==> src/rtl/miss_sequencer.sv <==
// Line-miss sequencer: optional dirty-victim write-back, block fetch, then a one-cycle fill.
// Build option MISS_TIMEOUT_EN adds a COUNTER_WIDTH ack timeout that aborts the miss and pulses missError.
module miss_sequencer #(
  parameter int NUM_WAYS      = 4,
  parameter int BLOCK_SIZE    = 32,
  parameter int ADDRESS_WIDTH = 32,
  parameter int COUNTER_WIDTH = 8
) (
  input  logic                         clk,
  input  logic                         rst_n,
  input  logic                         missValid,
  output logic                         missReady,
  input  logic [ADDRESS_WIDTH-1:0]     missAddress,
  input  logic [$clog2(NUM_WAYS)-1:0]  victimWay,
  input  logic                         victimDirty,
  input  logic [ADDRESS_WIDTH-1:0]     victimAddress,
  input  logic [8*BLOCK_SIZE-1:0]      victimData,
  output logic                         writeBackReq,
  output logic [ADDRESS_WIDTH-1:0]     writeBackAddress,
  output logic [8*BLOCK_SIZE-1:0]      writeBackData,
  input  logic                         writeBackAck,
  output logic                         fetchReq,
  output logic [ADDRESS_WIDTH-1:0]     fetchAddress,
  input  logic                         fetchAck,
  input  logic [8*BLOCK_SIZE-1:0]      fetchedData,
  output logic                         fillValid,
  output logic [$clog2(NUM_WAYS)-1:0]  fillWay,
  output logic [ADDRESS_WIDTH-1:0]     fillAddress,
  output logic [8*BLOCK_SIZE-1:0]      fillData,
  output logic                         missError,
  output logic [1:0]                   stateDebug
);

  localparam int WAY_BITS = $clog2(NUM_WAYS);
  localparam logic [ADDRESS_WIDTH-1:0] OFFSET_MASK = ADDRESS_WIDTH'(BLOCK_SIZE - 1);

  typedef enum logic [1:0] {
    IDLE      = 2'd0,
    WRITEBACK = 2'd1,
    FETCH     = 2'd2,
    FILL      = 2'd3
  } seqState_e;

  seqState_e           state;
  logic [WAY_BITS-1:0] pendingWay;

  // Handshake: a miss is accepted on a rising edge where missValid && missReady;
  // each memory request stays high until its ack is seen on a rising edge while the
  // request is high in the matching state. Acks at any other time are ignored.
  assign missReady  = (state == IDLE);
  assign stateDebug = state;

`ifdef MISS_TIMEOUT_EN
  // Abort on the edge where the counter would reach all-ones.
  localparam logic [COUNTER_WIDTH-1:0] LAST_WAIT = ~COUNTER_WIDTH'(1);
  logic [COUNTER_WIDTH-1:0] waitCount;
`else
  assign missError = 1'b0;
`endif

  always_ff @(posedge clk or negedge rst_n) begin
    if (!rst_n) begin
      state            <= IDLE;
      pendingWay       <= '0;
      writeBackReq     <= 1'b0;
      writeBackAddress <= '0;
      writeBackData    <= '0;
      fetchReq         <= 1'b0;
      fetchAddress     <= '0;
      fillValid        <= 1'b0;
      fillWay          <= '0;
      fillAddress      <= '0;
      fillData         <= '0;
`ifdef MISS_TIMEOUT_EN
      waitCount        <= '0;
      missError        <= 1'b0;
`endif
    end else begin
      fillValid <= 1'b0;
`ifdef MISS_TIMEOUT_EN
      missError <= 1'b0;
`endif
      case (state)
        IDLE: begin
          if (missValid) begin
            fetchAddress     <= missAddress & ~OFFSET_MASK;
            writeBackAddress <= victimAddress & ~OFFSET_MASK;
            writeBackData    <= victimData;
            pendingWay       <= victimWay;
`ifdef MISS_TIMEOUT_EN
            waitCount        <= '0;
`endif
            if (victimDirty) begin
              writeBackReq <= 1'b1;
              state        <= WRITEBACK;
            end else begin
              fetchReq <= 1'b1;
              state    <= FETCH;
            end
          end
        end
        WRITEBACK: begin
          if (writeBackReq && writeBackAck) begin
            writeBackReq <= 1'b0;
            fetchReq     <= 1'b1;
            state        <= FETCH;
`ifdef MISS_TIMEOUT_EN
            waitCount    <= '0;
          end else if (waitCount == LAST_WAIT) begin
            writeBackReq <= 1'b0;
            missError    <= 1'b1;
            state        <= IDLE;
          end else begin
            waitCount <= waitCount + 1'b1;
`endif
          end
        end
        FETCH: begin
          if (fetchReq && fetchAck) begin
            fetchReq    <= 1'b0;
            fillData    <= fetchedData;
            fillWay     <= pendingWay;
            fillAddress <= fetchAddress;
            fillValid   <= 1'b1;
            state       <= FILL;
`ifdef MISS_TIMEOUT_EN
          end else if (waitCount == LAST_WAIT) begin
            fetchReq  <= 1'b0;
            missError <= 1'b1;
            state     <= IDLE;
          end else begin
            waitCount <= waitCount + 1'b1;
`endif
          end
        end
        FILL: state <= IDLE;
        default: state <= IDLE;
      endcase
    end
  end

endmodule

==> config.mk <==
export PLATFORM = asap7
export DESIGN_NAME = miss_sequencer
export DESIGN_NICKNAME = d
export VERILOG_FILES = /design/src/rtl/miss_sequencer.sv
export SDC_FILE = /design/constraint.sdc
export NUM_CORES = 1
export LEC_CHECK = 0
export ABC_AREA = 1
export ABC_CLOCK_PERIOD_IN_PS = 251
export BUFFER_PORTS_ARGS = -buffer_cell BUFx2_ASAP7_75t_R
export CAP_MARGIN = 10
export CORE_AREA = 1 1 40.5 40.7
export CORNER = BC
export DETAILED_ROUTE_END_ITERATION = 10
export DIE_AREA = 0 0 41.5 41.7
export PLACE_DENSITY = 0.45
export SYNTH_ARGS = -nofsm -noshare
export SYNTH_HDL_FRONTEND = slang
export SYNTH_SLANG_ARGS = --single-unit
==> constraint.sdc <==
# times in ps, capacitances in fF
create_clock -name clk -period 251 [get_ports clk]
set_clock_uncertainty 15 [all_clocks]
set_input_delay 62.75 -clock clk [delete_from_list [all_inputs] [get_ports clk]]
set_output_delay 62.75 -clock clk [all_outputs]
set_load 3 [all_outputs]
==> asap7_excerpts/config.mk <==
# Excerpt of asap7/config.mk
# A value set with ?= is a default, which the design's own settings replace.
export DONT_USE_CELLS          = *x1p*_ASAP7* *xp*_ASAP7*
export DONT_USE_CELLS          += SDF* ICG*
export MIN_ROUTING_LAYER       ?= M2
export MIN_CLK_ROUTING_LAYER   ?= M4
export MAX_ROUTING_LAYER       ?= M7
==> asap7_excerpts/tech.lef <==
# Excerpt of asap7/lef/asap7_tech_1x_201209.lef
LAYER M1
  TYPE ROUTING ;
  DIRECTION VERTICAL ;
  PITCH 0.036 ;
  WIDTH 0.018 ;
END M1
LAYER M2
  TYPE ROUTING ;
  DIRECTION HORIZONTAL ;
  WIDTH 0.018 ;
  PITCH 0.045 0.036 ;
END M2
LAYER M3
  TYPE ROUTING ;
  DIRECTION VERTICAL ;
  PITCH 0.036 ;
  WIDTH 0.018 ;
END M3
LAYER M4
  TYPE ROUTING ;
  DIRECTION HORIZONTAL ;
  PITCH 0.048 ;
  WIDTH 0.024 ;
END M4
LAYER M5
  TYPE ROUTING ;
  DIRECTION VERTICAL ;
  PITCH 0.048 ;
  WIDTH 0.024 ;
END M5
LAYER M6
  TYPE ROUTING ;
  DIRECTION HORIZONTAL ;
  PITCH 0.064 ;
  WIDTH 0.032 ;
END M6
LAYER M7
  TYPE ROUTING ;
  DIRECTION VERTICAL ;
  PITCH 0.064 ;
  WIDTH 0.032 ;
  TYPE ROUTING ;
  DIRECTION VERTICAL ;
END M7
# Excerpt of asap7/lef/asap7sc7p5t_28_R_1x_220121a.lef
SITE asap7sc7p5t
  CLASS CORE ;
  SIZE 0.054 BY 0.270 ;
END asap7sc7p5t
==> asap7_excerpts/setRC.tcl <==
# Excerpt of asap7/setRC.tcl
# kohm/um and fF/um, for estimates until the routed wires are extracted.
set_layer_rc -layer M2 -resistance 4.62311E-02 -capacitance 1.84542E-01
set_layer_rc -layer M3 -resistance 3.63251E-02 -capacitance 1.53955E-01
set_layer_rc -layer M4 -resistance 2.03083E-02 -capacitance 1.89434E-01
set_layer_rc -layer M5 -resistance 1.93005E-02 -capacitance 1.71593E-01
set_layer_rc -layer M6 -resistance 1.18619E-02 -capacitance 1.76146E-01
set_layer_rc -layer M7 -resistance 1.25311E-02 -capacitance 1.47030E-01
set_wire_rc -signal -resistance 3.23151E-02 -capacitance 1.73323E-01
set_wire_rc -clock -resistance 5.13971E-02 -capacitance 1.44549E-01
==> asap7_excerpts/cells.lib <==
/* Parts of the Liberty data used for synthesis and timing (excerpt, values as in the source). It
   holds, for a selection of cell families, the type with the most instances after synthesis of run
   1. It also covers part of the worst setup path after layout of run 1. Some of that path's arcs
   have their delay table, in full. The other tables are samples, cut to their first index points.
   Units and nominal conditions, the same in each file, are given once. Other cells, attributes and
   tables are omitted. */
/* asap7/lib/NLDM/asap7sc7p5t_AO_RVT_FF_nldm_211120.lib.gz */
library (asap7sc7p5t_AO_RVT_FF_nldm_211120) {
  delay_model : table_lookup;
  capacitive_load_unit (1,ff);
  leakage_power_unit : "1pW";
  time_unit : "1ps";
  voltage_unit : "1V";
  nom_temperature : 0;
  nom_voltage : 0.77;
  operating_conditions (PVT_0P77V_0C) {
    process : 1;
    temperature : 0;
    voltage : 0.77;
  }
  power_lut_template (power_template_7x7_x1) {
    variable_1 : input_transition_time;
    variable_2 : total_output_net_capacitance;
  }
  cell (AO21x1_ASAP7_75t_R) {
    area : 0.08748;
    leakage_power () {
      value : 82.0151;
    }
    pin (Y) {
      direction : output;
      function : "(A1 * A2) + (B)";
      internal_power () {
        related_pin : "B";
        when : "(!A1 * !A2)";
        rise_power (power_template_7x7_x1) {
          index_1 ("5, 10, 20");
          index_2 ("0.72, 1.44, 2.88");
          values ( \
            "0.124563, 0.130423, 0.135505", \
            "0.118582, 0.123404, 0.128664", \
            "0.11508, 0.119451, 0.125006" \
          );
        }
      }
    }
    pin (A1) {
      direction : input;
      capacitance : 0.620008;
    }
    pin (A2) {
      direction : input;
      capacitance : 0.634173;
    }
    pin (B) {
      direction : input;
      capacitance : 0.634463;
    }
  }
}
/* asap7/lib/NLDM/asap7sc7p5t_INVBUF_RVT_FF_nldm_220122.lib.gz */
library (asap7sc7p5t_INVBUF_RVT_FF_nldm_211120) {
  lu_table_template (delay_template_7x7_x1) {
    variable_1 : input_net_transition;
    variable_2 : total_output_net_capacitance;
  }
  cell (INVx1_ASAP7_75t_R) {
    area : 0.04374;
    leakage_power () {
      value : 32.6162;
    }
    pin (Y) {
      direction : output;
      function : "!A";
    }
    pin (A) {
      direction : input;
      capacitance : 0.683716;
    }
  }
  cell (INVx8_ASAP7_75t_R) {
    area : 0.1458;
    pin (Y) {
      direction : output;
      function : "!A";
      timing () {
        related_pin : "A";
        timing_sense : negative_unate;
        timing_type : combinational;
        cell_rise (delay_template_7x7_x1) {
          index_1 ("5, 10, 20, 40, 80, 160, 320");
          index_2 ("5.76, 11.52, 23.04, 46.08, 92.16, 184.32, 368.64");
          values ( \
            "5.28048, 7.30787, 11.3043, 19.2407, 35.0625, 66.6967, 129.996", \
            "6.68606, 8.97572, 12.9183, 20.9408, 36.749, 68.373, 131.627", \
            "8.6711, 11.6708, 16.4188, 24.4003, 40.1267, 71.7103, 134.922", \
            "11.428, 15.3896, 21.6578, 31.1134, 47.2568, 78.7504, 142.284", \
            "15.2648, 20.6938, 28.9572, 41.5859, 60.7764, 92.5831, 155.666", \
            "20.8922, 27.9583, 39.0621, 55.9863, 81.3736, 119.553, 183.224", \
            "29.3425, 38.6881, 53.3725, 75.8073, 109.883, 160.739, 237.3" \
          );
        }
      }
    }
    pin (A) {
      direction : input;
      capacitance : 5.12139;
    }
  }
}
/* asap7/lib/NLDM/asap7sc7p5t_SIMPLE_RVT_FF_nldm_211120.lib.gz */
library (asap7sc7p5t_SIMPLE_RVT_FF_nldm_250407) {
  lu_table_template (delay_template_7x7) {
    variable_1 : input_net_transition;
    variable_2 : total_output_net_capacitance;
  }
  cell (NAND2x2_ASAP7_75t_R) {
    area : 0.1458;
    pin (Y) {
      direction : output;
      function : "(!A) + (!B)";
      timing () {
        related_pin : "B";
        timing_sense : negative_unate;
        timing_type : combinational;
        cell_fall (delay_template_7x7) {
          index_1 ("5, 10, 20, 40, 80, 160, 320");
          index_2 ("1.44, 2.88, 5.76, 11.52, 23.04, 46.08, 92.16");
          values ( \
            "5.19586, 6.74077, 9.7204, 15.5943, 27.2733, 50.5912, 97.2108", \
            "6.33679, 8.18775, 11.2237, 17.1119, 28.8092, 52.1383, 98.758", \
            "7.66387, 10.1078, 13.9841, 20.1783, 31.9038, 55.2383, 101.869", \
            "9.16517, 12.4305, 17.5801, 25.558, 38.0818, 61.4642, 108.167", \
            "10.6479, 14.888, 21.7986, 32.4248, 48.6971, 73.8867, 120.57", \
            "11.4928, 17.1735, 26.2761, 40.5253, 62.1803, 94.8745, 145.462", \
            "10.3385, 17.9382, 30.049, 48.7805, 77.8976, 121.511, 187.362" \
          );
        }
      }
    }
    pin (A) {
      direction : input;
      capacitance : 2.09909;
    }
    pin (B) {
      direction : input;
      capacitance : 2.22176;
    }
  }
}
/* asap7/lib/NLDM/asap7sc7p5t_SEQ_RVT_FF_nldm_220123.lib */
library (asap7sc7p5t_SEQ_RVT_FF_nldm_220123) {
  power_lut_template (passive_power_template_7x1) {
    variable_1 : input_transition_time;
  }
  cell (DFFASRHQNx1_ASAP7_75t_R) {
    area : 0.37908;
    leakage_power () {
      value : 190.671;
    }
    pin (QN) {
      direction : output;
      function : "IQN";
    }
    pin (CLK) {
      direction : input;
      capacitance : 0.503152;
      internal_power () {
        when : "(!D * !RESETN * !SETN * !QN)";
        rise_power (passive_power_template_7x1) {
          index_1 ("5, 10, 20");
          values ( \
            "0.3345, 0.32966, 0.324972" \
          );
        }
      }
    }
    pin (D) {
      direction : input;
      capacitance : 0.623429;
    }
    pin (RESETN) {
      direction : input;
      capacitance : 0.802909;
    }
    pin (SETN) {
      direction : input;
      capacitance : 1.16446;
    }
    ff (IQN,IQNN) {
      clear : "!SETN";
      clocked_on : "CLK";
      next_state : "!D";
      preset : "!RESETN";
    }
  }
}
After elaboration in Yosys (flattened, before gate mapping):

Cells that the tools add are included.

* register bits: 602
* input port bits: 584
* output and inout port bits: 617
* word-level logic and storage cells: 45

* equal/unequal tests: 8
* multiplexer cells: 16
* reduce and logical (&&, ||, !) cells: 10

Operator list (number)
* two-way mux 1 bit: 9
* two-way mux 2 bit: 4
* != test 2 bit (second input constant): 4
* case mux 2 bit (4 select lines): 1
* AND reduction 5 bit: 1
* == test 2 bit (second input constant): 2
* AND reduction 2 bit: 2
* AND reduction 4 bit: 1
* case mux 1 bit (3 select lines): 1
* AND reduction 3 bit: 1
* nonzero test 3 bit: 1
* == test 2 x 1 -> 1 bit (second input constant): 1
* logical AND 1 bit: 2
* logical NOT 2 bit: 1
* != test 2 x 1 -> 1 bit (second input constant): 1
* case mux 1 bit (2 select lines): 1
* nonzero test 2 bit: 1

Logic depth before layout (Yosys ltp):

Gate-level depths: netlist of run 1.

* word-level depth: 3
* depth in mapped cells: 8
* mapped depth without buffers: 6

Worst setup path before layout of run 1:

No wires, ideal clock.

* path kind: register -> output
* start: reg state[1] (netlist: stateDebug[1])
* end: out missReady
* data arrival time: 125.0 ps
* data required time: 173.2 ps
* path slack: 48.3 ps
* stages on the path, launching flop included: 6
* path buffers: 3
* cells stage by stage: DFFASRHQNx1 > BUFx6f > NAND2x2 > INVx2 > BUFx3 > BUFx3

* cells in the longest elaborated chain, start to end: 1

RTL lines
* start, declared: line 44 `seqState_e state;`
* start signal, assigned: line 63 `state <= IDLE;`
* start signal, assigned: line 95 `state <= WRITEBACK;`
* start signal, assigned: line 98 `state <= FETCH;`
* logical NOT 2 bit: line 50 `assign missReady = (state == IDLE);`
* end, declared: line 12 `output logic missReady,`

Every way passes these cells.

Final worst setup path of run 1:

* start: reg state[0] (netlist: stateDebug[0])
* end: reg writeBackData[1]

* cells in the longest elaborated chain, start to end: 2

RTL lines
* logical NOT 2 bit: line 83 `case (state)`
* AND reduction 2 bit (no line)
* end signal, assigned: line 88 `writeBackData <= victimData;`
* end, declared: line 20 `output logic [8*BLOCK_SIZE-1:0] writeBackData,`

Every way passes these cells.
A chain may end at the register's enable or synchronous reset.

The excerpt's cells in the synthesized netlist of run 1:

Instances and area
* INVx1: number 604, area of all instances 26.419 um^2
* DFFASRHQNx1: number 602, area of all instances 228.206 um^2
* AO21x1: number 598, area of all instances 52.313 um^2
* NAND2x2: number 4, area of all instances 0.583 um^2
* other types (18): number 837, area of all instances 72.885 um^2
* all cells: number 2645, area of all instances 380.407 um^2

Worst setup path after layout of run 1, arc by arc:

Extracted parasitics: loads include the wires, and delays are computed at the effective capacitance, not at the whole load.

* path kind: register -> register
* clock arrival at the launching flip-flop: 71.6 ps

Arcs
* DFFASRHQNx1: timing arc CLK to QN, transitions rise to rise, wire delay to the input 0.0 ps, slew at the input 11.5 ps, fanout 2, load 2.08 fF, arc delay 44.9 ps, output arrival 116.5 ps
* BUFx3: timing arc A to Y, transitions rise to rise, wire delay to the input 0.3 ps, slew at the input 22.8 ps, fanout 1, load 2.66 fF, arc delay 17.6 ps, output arrival 134.4 ps
* NAND2x2: timing arc B to Y, transitions rise to fall, wire delay to the input 0.5 ps, slew at the input 9.4 ps, fanout 2, load 5.95 fF, arc delay 11.0 ps, output arrival 145.9 ps
* INVx8: timing arc A to Y, transitions fall to rise, wire delay to the input 0.4 ps, slew at the input 17.2 ps, fanout 2, load 3.76 fF, arc delay 7.0 ps, output arrival 153.3 ps
* BUFx3: timing arc A to Y, transitions rise to rise, wire delay to the input 0.2 ps, slew at the input 8.1 ps, fanout 5, load 10.35 fF, arc delay 18.1 ps, output arrival 171.6 ps
* BUFx4: timing arc A to Y, transitions rise to rise, wire delay to the input 5.2 ps, slew at the input 30.7 ps, fanout 58, load 49.64 fF, arc delay 49.1 ps, output arrival 225.9 ps
* AND3x1: timing arc A to Y, transitions rise to rise, wire delay to the input 23.0 ps, slew at the input 110.9 ps, fanout 1, load 0.75 fF, arc delay 30.8 ps, output arrival 279.7 ps
* AO21x1: timing arc B to Y, transitions rise to rise, wire delay to the input 0.1 ps, slew at the input 11.0 ps, fanout 1, load 0.66 fF, arc delay 11.8 ps, output arrival 291.6 ps

* data arrival time: 291.6 ps
* data required time: 291.2 ps
* path slack: -0.4 ps

==> reports/metrics.yaml, run 1 <==
status: "finished, violations left"
violations: "negative setup slack"
place.gp.congestion: 0.6044
worst_path_dominant_cell_family: "buffers and inverters"
grt_pass1_vias: 32730
routed_wl_mm: 15.34
fin_tns_setup_ps: -0.5271
ios: 1201
hp-start: "victimData[211]"
synthTopCellsByArea: "DFFASRHQNx1 (60%), AO21x1 (14%), AND3x1 (13%)"
synth_comb_area_leader: "simple AND/OR/NAND/NOR gates"
clock_path_buffers: 3
die_area_um2: 1731
worst-path-buf-inv: 4
synth_top_area_frac: 0.5999
ys.flop_type: "DFFASRHQNx1"
synth_cell_type_count: 22
crit_arrival_ps: 292
grt_max_degree: 128
ys_ff_latch: 602
portBuffers: 1174
drive_above_1_share: 0.4398
cpMaxStageDelayCell: "BUFx4"
top_usage_layer: "M2"
max_freq_ghz: 3.978
critPathRequiredTime_ps: 291
fin_crit_sh: 1.002
synth_most_common_cell: "INVx1"
setup_viol: 2
crit_fanout: 58
cp-start-kind: "flop"
tritoncts: "built"
p_total_w: 0.01896
nets: 5973
synth-xor-area-share: 0
synth_simple_gate_area_frac: 0.1435
worst_slew_margin_rel: 0.5772
rsz0062_at_grt: "yes"
worst_pin_slew_ps: 135.3
dp_hpwl_mm: 11.59
critPathMaxStageDelay_ps: 49
cts_buffers: 37
p_leak_nw: 281.5
syn_area_per_cell_um2: 0.1438
cts.sinks: 602
std_cell_rows: 146
drt_iter0_drc: 830
async_flop_share: 1.000
clk_latency_ps: 74
finalInstanceArea_um2: 593.0
drv_cap: 0
grt_use_total: 0.1019
utilization: 0.3811
path_clk_slew_ps: 13
fin_hold_ws_ps: 6.530
yosys_warnings: 1
netlist_top_cells_count: "INVx1 (604), DFFASRHQNx1 (602), AO21x1 (598)"
die_h_um: 41.70
core_um2: 1556
grt.overflow.total: 0
yosys.area.top_type: "DFFASRHQNx1"
final.min_clock_period_ps: 251.4
crit_path_end_kind: "flop"
synth_seq_area_share: 0.5999
clockRootBuffer: "BUFx8"
grtUsagem4: 0.05597
gr-usage-m2: 0.2309
synth_area_um2: 380.4
via_count: 36680
setup_slack_ps: -0.3967
dpl_cell_area_um2: 499.9
grt_pass1_wl_mm: 21.47
antenna_left: 0
cp-startpoint: "stateDebug[0]"
cp_cell_sequence: "BUFx3, NAND2x2, INVx8, BUFx3, BUFx4, AND3x1, AO21x1"
start_util: 0.2445
path_class: "reg -> reg"
wire_per_inst_um: 2.653
synthCells: 2645
use_m3: 0.1835
power_density_nw_per_um2: 31970
synthAdderAreaFrac: 0
hold_class: "in -> reg"
cts.htree.levels: 2
cpMostUsedCell: "BUFx3"
synth-compound-area-share: 0.1397
drt_pass1_iterations: 4
slew_viol_final: 0
r2r_start: "stateDebug[0]"
viasPerCell: 6.344
drc: 0
hold_viol_final: 0
area_delta_synth_final_pct: 55.88
ir_drop_mv: 7.315
die_w_um: 41.50
diodes: 0
==> tightest hold or removal path, cell delays in order <==
cell and delay (ps):
BUFx2 10, BUFx2 12, AND3x1 11, AO21x1 12
==> where the power goes <==
group / switching, W / internal [W] / total, W / leakage (nW)
sequential: 0.000517 / 0.00578 / 0.00630 / 67.7
clock: 0.00140 / 0.00171 / 0.00312 / 15.6
combinational: 0.00552 / 0.00402 / 0.00954 / 198
==> sequential cells by signal (all words and copies together), names as in the netlist <==
signal and cells:
writeBackReq 1, fillAddress 27, fillData 256, pendingWay 2, writeBackAddress 27, writeBackData 256, fetchReq 1, fillWay 2
fillValid 1, fetchAddress 27, stateDebug 2
==> cell families after synthesis <==
family                 after synthesis
buffers and inverters              818
other                                2
DFF                                602
and+or+nand+nor                    618
AOI/OAI and AO/OA                  605
==> cells in the final DEF, fill, tap and decap left out, drive strengths merged <==
| cell type | instances |
|---|---|
| NOR3 | 1 |
| OA21 | 2 |
| NAND2 | 12 |
| OAI22 | 1 |
| TIELO | 16 |
| DFFASRHQN | 602 |
| BUF | 2358 |
| AND2 | 1 |
| NAND3 | 2 |
| NOR2 | 36 |
| OAI21 | 4 |
| INV | 613 |
| TIEHI | 602 |
| CKINVDC | 2 |
| AO21 | 598 |
| AND3 | 566 |
==> cell type report <==
class                   count  area (um^2)
flip-flops and latches    602        228.2
fillers                  8118        963.1
clock inverters             7        1.166
repair buffers           2299        176.0
well taps                 366        10.67
repair inverters            1      0.08748
inverters                 607        26.87
multi-input cells        1223        107.7
tie cells                 618        27.03
clock buffers              59        15.22
==> worst paths after layout <==
kind | slack (ps) | cells past startpoint | to
worst max-delay path | -0.4 | 7 | writeBackData[1]
worst min-delay path | 7 | 4 | writeBackData[211]
worst max register to register | -0.4 | 7 | writeBackData[1]
worst min register to register | 28 | 1 | fetchReq
max in group asynchronous | 125 | 4 | fillData[22]
min in group asynchronous | 17 | 4 | writeBackAddress[19]
==> routing by layer <==
metal | share of wire | up-vias | routed length [um]
M6 | 0 | 0 | 0
M4 | 0.14 | 683 | 2208
M2 | 0.37 | 20070 | 5637
M5 | 0.061 | 2 | 929
M1 | - | 13190 | -
M3 | 0.43 | 2739 | 6563
M7 | 0 | - | 0
==> through the flow <==
stage,cells,setup slack (ps)
finish,5782,-0.3967
global route,5782,-7.553
global placement,4693,-20.09
floorplan,3261,48.27
detailed placement,4693,-13.60
CTS,5727,-2.101
==> what timing repair did <==
item,4_1_cts,5_1_grt
resized for setup,18,15
endpoints found under the setup margin,89,223
cloned,1,3
pin swaps,2,54
setup buffers,13,6
endpoints found under the hold margin,618,46
hold buffers,955,46
Note: power is estimated with default switching activity, not from simulation.
==> run 2: changes to the inputs <==
--- a/config.mk
+++ b/config.mk
@@ -5,14 +5,13 @@
 export SDC_FILE = /design/constraint.sdc
 export NUM_CORES = 1
 export LEC_CHECK = 0
-export ABC_AREA = 1
 export ABC_CLOCK_PERIOD_IN_PS = 251
 export BUFFER_PORTS_ARGS = -buffer_cell BUFx2_ASAP7_75t_R
 export CAP_MARGIN = 10
-export CORE_AREA = 1 1 40.5 40.7
+export CORE_AREA = 1 1 40.4 40.6
 export CORNER = BC
 export DETAILED_ROUTE_END_ITERATION = 10
-export DIE_AREA = 0 0 41.5 41.7
+export DIE_AREA = 0 0 41.4 41.6
 export PLACE_DENSITY = 0.45
 export SYNTH_ARGS = -nofsm -noshare
 export SYNTH_HDL_FRONTEND = slang
==> reports/metrics.yaml, run 2 <==
status: "complete, no violations"
hold_end: "writeBackReq"
hp-start: "missValid"
tritoncts: "built"
rr_endpoint: "writeBackData[148]"
finalNonFillerCells: 5791  # +0.16%
synthTopCellsByArea: "DFFASRHQNx1 (60%), AO21x1 (12%), AND2x2 (7.2%)"
synthCells: 2600  # -1.7%
r2r_slack_ps: 2  # +2 ps
ios: 1201  # unchanged
fin_hold_ws_ps: 7.605  # +1.075 ps
die_area_um2: 1722  # -0.48%
clock_path_buffers: 3  # unchanged
rsz0062_at_grt: "yes"
crit_arrival_ps: 173  # -119 ps
reg_top3: "fillData x256, writeBackData x256"
drv_cap: 0  # unchanged
hold_class: "in -> reg"
portBuffers: 1174  # unchanged
cts.sinks: 602  # unchanged
wl_m3_mm: 6.483  # -1.2%
async_flop_share: 1.000  # unchanged
layout_commonest_cell: "BUFx2"
cts_buffers: 36  # -2.7%
dpl_cell_area_um2: 499.0  # -0.19%
synth-xor-area-share: 0  # unchanged
synth_area_um2: 378.5  # -0.51%
ys.flop_type: "DFFASRHQNx1"
place.gp.congestion: 0.6103  # +0.98%
crit_path_end_kind: "output pin"
yosys.area.top_type: "DFFASRHQNx1"
yosys_warnings: 1  # unchanged
clockRootBuffer: "BUFx8"
via_count: 35710  # -2.7%
std_cell_rows: 146  # unchanged
power_density_nw_per_um2: 32130  # +0.50%
die_w_um: 41.40  # -0.24%
ys_ff_latch: 602  # unchanged
final.min_clock_period_ps: 250.5  # -0.9458 ps
start_util: 0.2439  # -0.0005885
hold_viol_final: 0  # unchanged
worst_pin_slew_ps: 132.2  # -3.038 ps
worst_slew_margin_rel: 0.5867  # +0.009493
finalInstanceArea_um2: 590.3  # -0.45%
r2r_start: "stateDebug[0]"
clk_latency_ps: 75  # +2 ps
slew_viol_final: 0  # unchanged
diodes: 0  # unchanged
cp-start-kind: "flop"
netlist_top_cells_count: "INVx1 (603), DFFASRHQNx1 (602), AO21x1 (516)"
synthAdderAreaFrac: 0  # unchanged
core_um2: 1552  # -0.27%
ir_drop_mv: 9.190  # +26%
die_h_um: 41.60  # -0.24%
drive_above_1_share: 0.5193  # +0.07945
synth_top_area_frac: 0.6030  # +0.003097
wire_per_inst_um: 2.610  # -1.6%
grt_pass1_wl_mm: 20.95  # -2.4%
wl_m2_mm: 5.280  # -6.3%
cts.htree.levels: 2  # unchanged
dp_cells: 4681  # -0.26%
routed_wl_mm: 15.11  # -1.5%
rr_worst_depth: 7  # unchanged
area_delta_synth_final_pct: 55.99  # about the same
dp_hpwl_mm: 11.70  # +0.97%
path_class: "reg -> out"
drc: 0  # unchanged
syn_area_per_cell_um2: 0.1456  # +1.2%
synth-compound-area-share: 0.1504  # +0.01070
synth_most_common_cell: "INVx1"
antenna_left: 0  # unchanged
routed.top_layer: "M7"
synth_simple_gate_area_frac: 0.1355  # -0.008005
seqCellArea_um2: 228.2  # unchanged
n_fill_cell: 8107  # -0.14%
max_freq_ghz: 3.993  # +0.38%
path_clk_slew_ps: 13  # about the same
holdPathStages: 3  # -1
fin_crit_sh: 0.9978  # -0.003768
p_leak_nw: 281.0  # -0.19%
p_total_w: 0.01897  # about the same
routed-wl-m4_mm: 2.332  # +5.6%
grt.overflow.total: 0  # unchanged
viasPerCell: 6.166  # -2.8%
synth_seq_area_share: 0.6030  # +0.003097
drt_pass1_iterations: 4  # unchanged
setup_viol: 0  # -2
mostFrequentLayoutCells: "BUFx2 (2217), DFFASRHQNx1 (602), TIEHIx1 (602)"
drt_iter0_drc: 727  # -12%
grt_pass1_vias: 31700  # -3.2%
crit_fanout: 4  # -93%
multi_input_area_um2: 108.7  # +0.88%
grt_max_degree: 78  # -39%
grt_use_total: 0.1012  # -0.0006783
critPathRequiredTime_ps: 173  # -118 ps
nets: 5987  # +0.23%
synth_comb_area_leader: "compound AO/OA/AOI/OAI gates"
synth_cell_type_count: 25  # +14%
[run 2: cell count changes in the layout (fill, tap and decap cells not counted), moves of 27 or more]
cell    change
AND2x2    +306
AND3x1    -305
AO21x1     -82
AO21x2     +78
BUFx2      +44
NOR2x1     -33
OA21x2     +27
[run 2: kinds of logic (layout without fill, tap and decap cells)]
group,Yosys count,after routing
DFF,602,602
buffers and inverters,783,2992
and+or+nand+nor,583,583
AOI/OAI and AO/OA,630,630
other,2,618
[run 2: report_power, final]
part | internal [W] | switching, W | leakage, nW
logic | 0.00425 | 0.00543 | 199
clock network | 0.00146 | 0.00136 | 13.4
registers | 0.00597 | 0.000502 | 68.5
[run 2: metal layers]
layer / vias to the layer above / track usage
M7: - / 0.0002907
M6: 4 / 0.00003599
M5: 6 / 0.03852
M4: 714 / 0.06971
M3: 2643 / 0.1847
M2: 19420 / 0.2101
M1: 12920 / -
[run 2: worst max path at each step]
stage	start	to	slack (ps)	cells after the start
detailed placement	fetchAck	fillAddress[9]	13	6
CTS	stateDebug[1]	missReady	-12	3
floorplan	missValid	writeBackData[35]	62	6
global placement	fetchAck	fillAddress[9]	15	6
global route	stateDebug[1]	missReady	-10	3
finish	stateDebug[1]	missReady	0.5	3
[run 2: layout make-up]
cell class | count | area share
Inverter | 603 | 0.04480
Sequential cell | 602 | 0.3866
Tap cell | 366 | 0.01808
Clock inverter | 8 | 0.001778
Timing Repair Buffer | 2329 | 0.2969
Multi-Input combinational cell | 1213 | 0.1840
Tie cell | 618 | 0.04579
Clock buffer | 52 | 0.02203
[run 2: repair_timing]
action | in CTS | in global routing
gates resized for setup | 16 | 3
hold buffers | 951 | 88
pin swaps | 1 | 3
endpoints found under the setup margin | 5 | 58
endpoints found under the hold margin | 615 | 86
setup buffers | 6 | 5
cloned | 0 | 0
[run 2: per-stage QoR]
step,setup WS [ps],TNS [ps],util
after detailed placement,13.16,0,0.3215
final,0.5492,0,0.3804
after floorplan,62.06,0,-
after global routing,-9.769,-22.62,0.3804
after global placement,15.22,0,0.3215
after CTS,-12.24,-27.23,0.3758
[run 2: critical path: stages, from the launching register on]
cell         delay (ps)
DFFASRHQNx1          46
BUFx3                21
AND2x4               15
BUFx6f               13
==> run 3: changes to the inputs <==
--- a/config.mk
+++ b/config.mk
@@ -8,11 +8,12 @@
 export ABC_CLOCK_PERIOD_IN_PS = 251
 export BUFFER_PORTS_ARGS = -buffer_cell BUFx2_ASAP7_75t_R
 export CAP_MARGIN = 10
-export CORE_AREA = 1 1 40.4 40.6
+export CORE_AREA = 1 1 40 40.2
 export CORNER = BC
+export CTS_BUF_LIST = BUFx8_ASAP7_75t_R
 export DETAILED_ROUTE_END_ITERATION = 10
-export DIE_AREA = 0 0 41.4 41.6
-export PLACE_DENSITY = 0.45
+export DIE_AREA = 0 0 41 41.2
+export PLACE_DENSITY = 0.46
 export SYNTH_ARGS = -nofsm -noshare
 export SYNTH_HDL_FRONTEND = slang
 export SYNTH_SLANG_ARGS = --single-unit
==> reports/metrics.yaml, run 3 (same netlist as run 2, synthesis figures left out) <==
grt.overflow.total: 0  # unchanged
hold_viol_final: 0  # unchanged
rr_worst_depth: 6  # -1
clock_path_buffers: 3  # unchanged
cts_buffers: 76  # +110%
fin_crit_sh: 0.9676  # -0.03020
rsz0062_at_grt: "yes"
ir_drop_mv: 6.220  # -32%
crit_arrival_ps: 165  # -8 ps
core_um2: 1514  # -2.5%
cts.htree.levels: 3  # +1
area_delta_synth_final_pct: 55.53
drive_above_1_share: 0.5117  # -0.007574
path_class: "reg -> out"
slew_viol_final: 0  # unchanged
routed_wl_mm: 15.09  # -0.13%
dp_cells: 4668  # -0.28%
grt_max_degree: 77  # -1.3%
cp-start-kind: "flop"
antenna_left: 0  # unchanged
critPathRequiredTime_ps: 173  # about the same
utilization: 0.3889  # +0.008436
wire_per_inst_um: 2.624  # +0.56%
die_w_um: 41  # -0.97%
grt_pass1_vias: 32310  # +1.9%
die_h_um: 41.20  # -0.96%
holdPathStages: 4  # +1
worst_slew_margin_rel: 0.5119  # -0.07484
p_leak_nw: 280.4  # -0.21%
dp_hpwl_mm: 11.55  # -1.3%
setup_viol: 0  # unchanged
reg_top3: "fillData x256, writeBackData x256"
finalNonFillerCells: 5751  # -0.69%
viasPerCell: 6.195  # +0.48%
crit_fanout: 4  # unchanged
die_area_um2: 1689  # -1.9%
grt_use_total: 0.1034  # +0.002189
tritoncts: "built"
start_util: 0.2500  # +0.006131
final.min_clock_period_ps: 242.9  # -7.579 ps
drt_iter0_drc: 659  # -9.4%
clockRootBuffer: "BUFx8"
portBuffers: 1174  # unchanged
layout_commonest_cell: "BUFx2"
mostFrequentLayoutCells: "BUFx2 (2110), INVx1 (625), DFFASRHQNx1 (602), TIEHIx1 (602), AO21x1 (516)"
clk_latency_ps: 72  # -3 ps
via_count: 35630  # -0.21%
diodes: 0  # unchanged
place.gp.congestion: 0.6201  # +1.6%
drv_cap: 0  # unchanged
nets: 5917  # -1.2%
hold_class: "in -> reg"
drc: 0  # unchanged
ios: 1201  # unchanged
max_freq_ghz: 4.117  # +3.1%
cts.sinks: 602  # unchanged
power_density_nw_per_um2: 32880  # +2.3%
std_cell_rows: 144  # -1.4%
crit_path_end_kind: "output pin"
drt_pass1_iterations: 4  # unchanged
worst_pin_slew_ps: 156.2  # +23.95 ps
grt_pass1_wl_mm: 21.03  # +0.38%
path_clk_slew_ps: 12  # about the same
status: "complete, no violations"
## run 3: cell count changes in the layout (fill, tap and decap cells not counted), sizes merged
cell / before / now
BUF: 2381 / 2319
CKINVDC: 1 / 0
INV: 610 / 638
## run 3: where the power goes
group          internal (W)  total [W]  leakage [nW]  switching (W)
Combinational       0.00421    0.00963           196        0.00542
Clock               0.00183    0.00324          16.2        0.00141
Sequential          0.00598    0.00648          68.5       0.000503
Total                0.0120     0.0194           280        0.00734
## run 3: through the flow
stage	worst slack, ps	area (um^2)	total power (W)	setup TNS, ps	hold WS (ps)
floorplan	62.06	405.4	0.01260	0	23.09
global placement	14.33	499.3	0.01583	0	24.80
detailed placement	11.12	499.3	0.01583	0	25.10
CTS	-2.843	588.3	0.01947	-7.442	0.009479
global route	-3.439	588.6	0.02003	-9.783	2.019
finish	8.128	588.6	0.01935	0	9.922
## run 3: path summary, 6_finish.rpt
path                            startpoint                  to  slack [ps]
setup / recovery             stateDebug[1]           missReady           8
hold / removal             victimData[214]  writeBackData[214]          10
setup reg to reg             stateDebug[1]        fillData[22]          16
hold reg to reg                 fillWay[0]          fillWay[0]          25
max in group asynchronous            rst_n        fillData[74]          93
min in group asynchronous            rst_n  writeBackData[202]          15
## run 3: layout make-up
type,instances,area [um^2]
clock buffers,100,17.50
clock inverters,35,1.881
repair buffers,2219,168.3
well taps,361,10.53
fillers,7987,925.1
tie cells,618,27.03
flip-flops and latches,602,228.2
inverters,603,26.40
multi-input cells,1213,108.8
## run 3: repair_timing
action,in CTS,in global routing
setup endpoints to repair,5,32
pin swaps,0,0
setup buffers,8,0
gates resized for setup,12,6
endpoints found under the hold margin,614,0
hold buffers,940,0
## run 3: metal layers
| layer | GRT usage | wire length (um) | part of all wire |
|---|---|---|---|
| M2 | 0.2171 | 5206 | 0.34 |
| M7 | 0 | 0 | 0 |
| M4 | 0.06929 | 2468 | 0.16 |
| M5 | 0.04635 | 1102 | 0.073 |
| M6 | 0.0004433 | 7 | 0.00046 |
| M3 | 0.1833 | 6306 | 0.42 |
## run 3: critical path: stages (launching register included)
cell	delay [ps]
DFFASRHQNx1	46
BUFx6f	18
AND2x4	15
BUFx6f	13
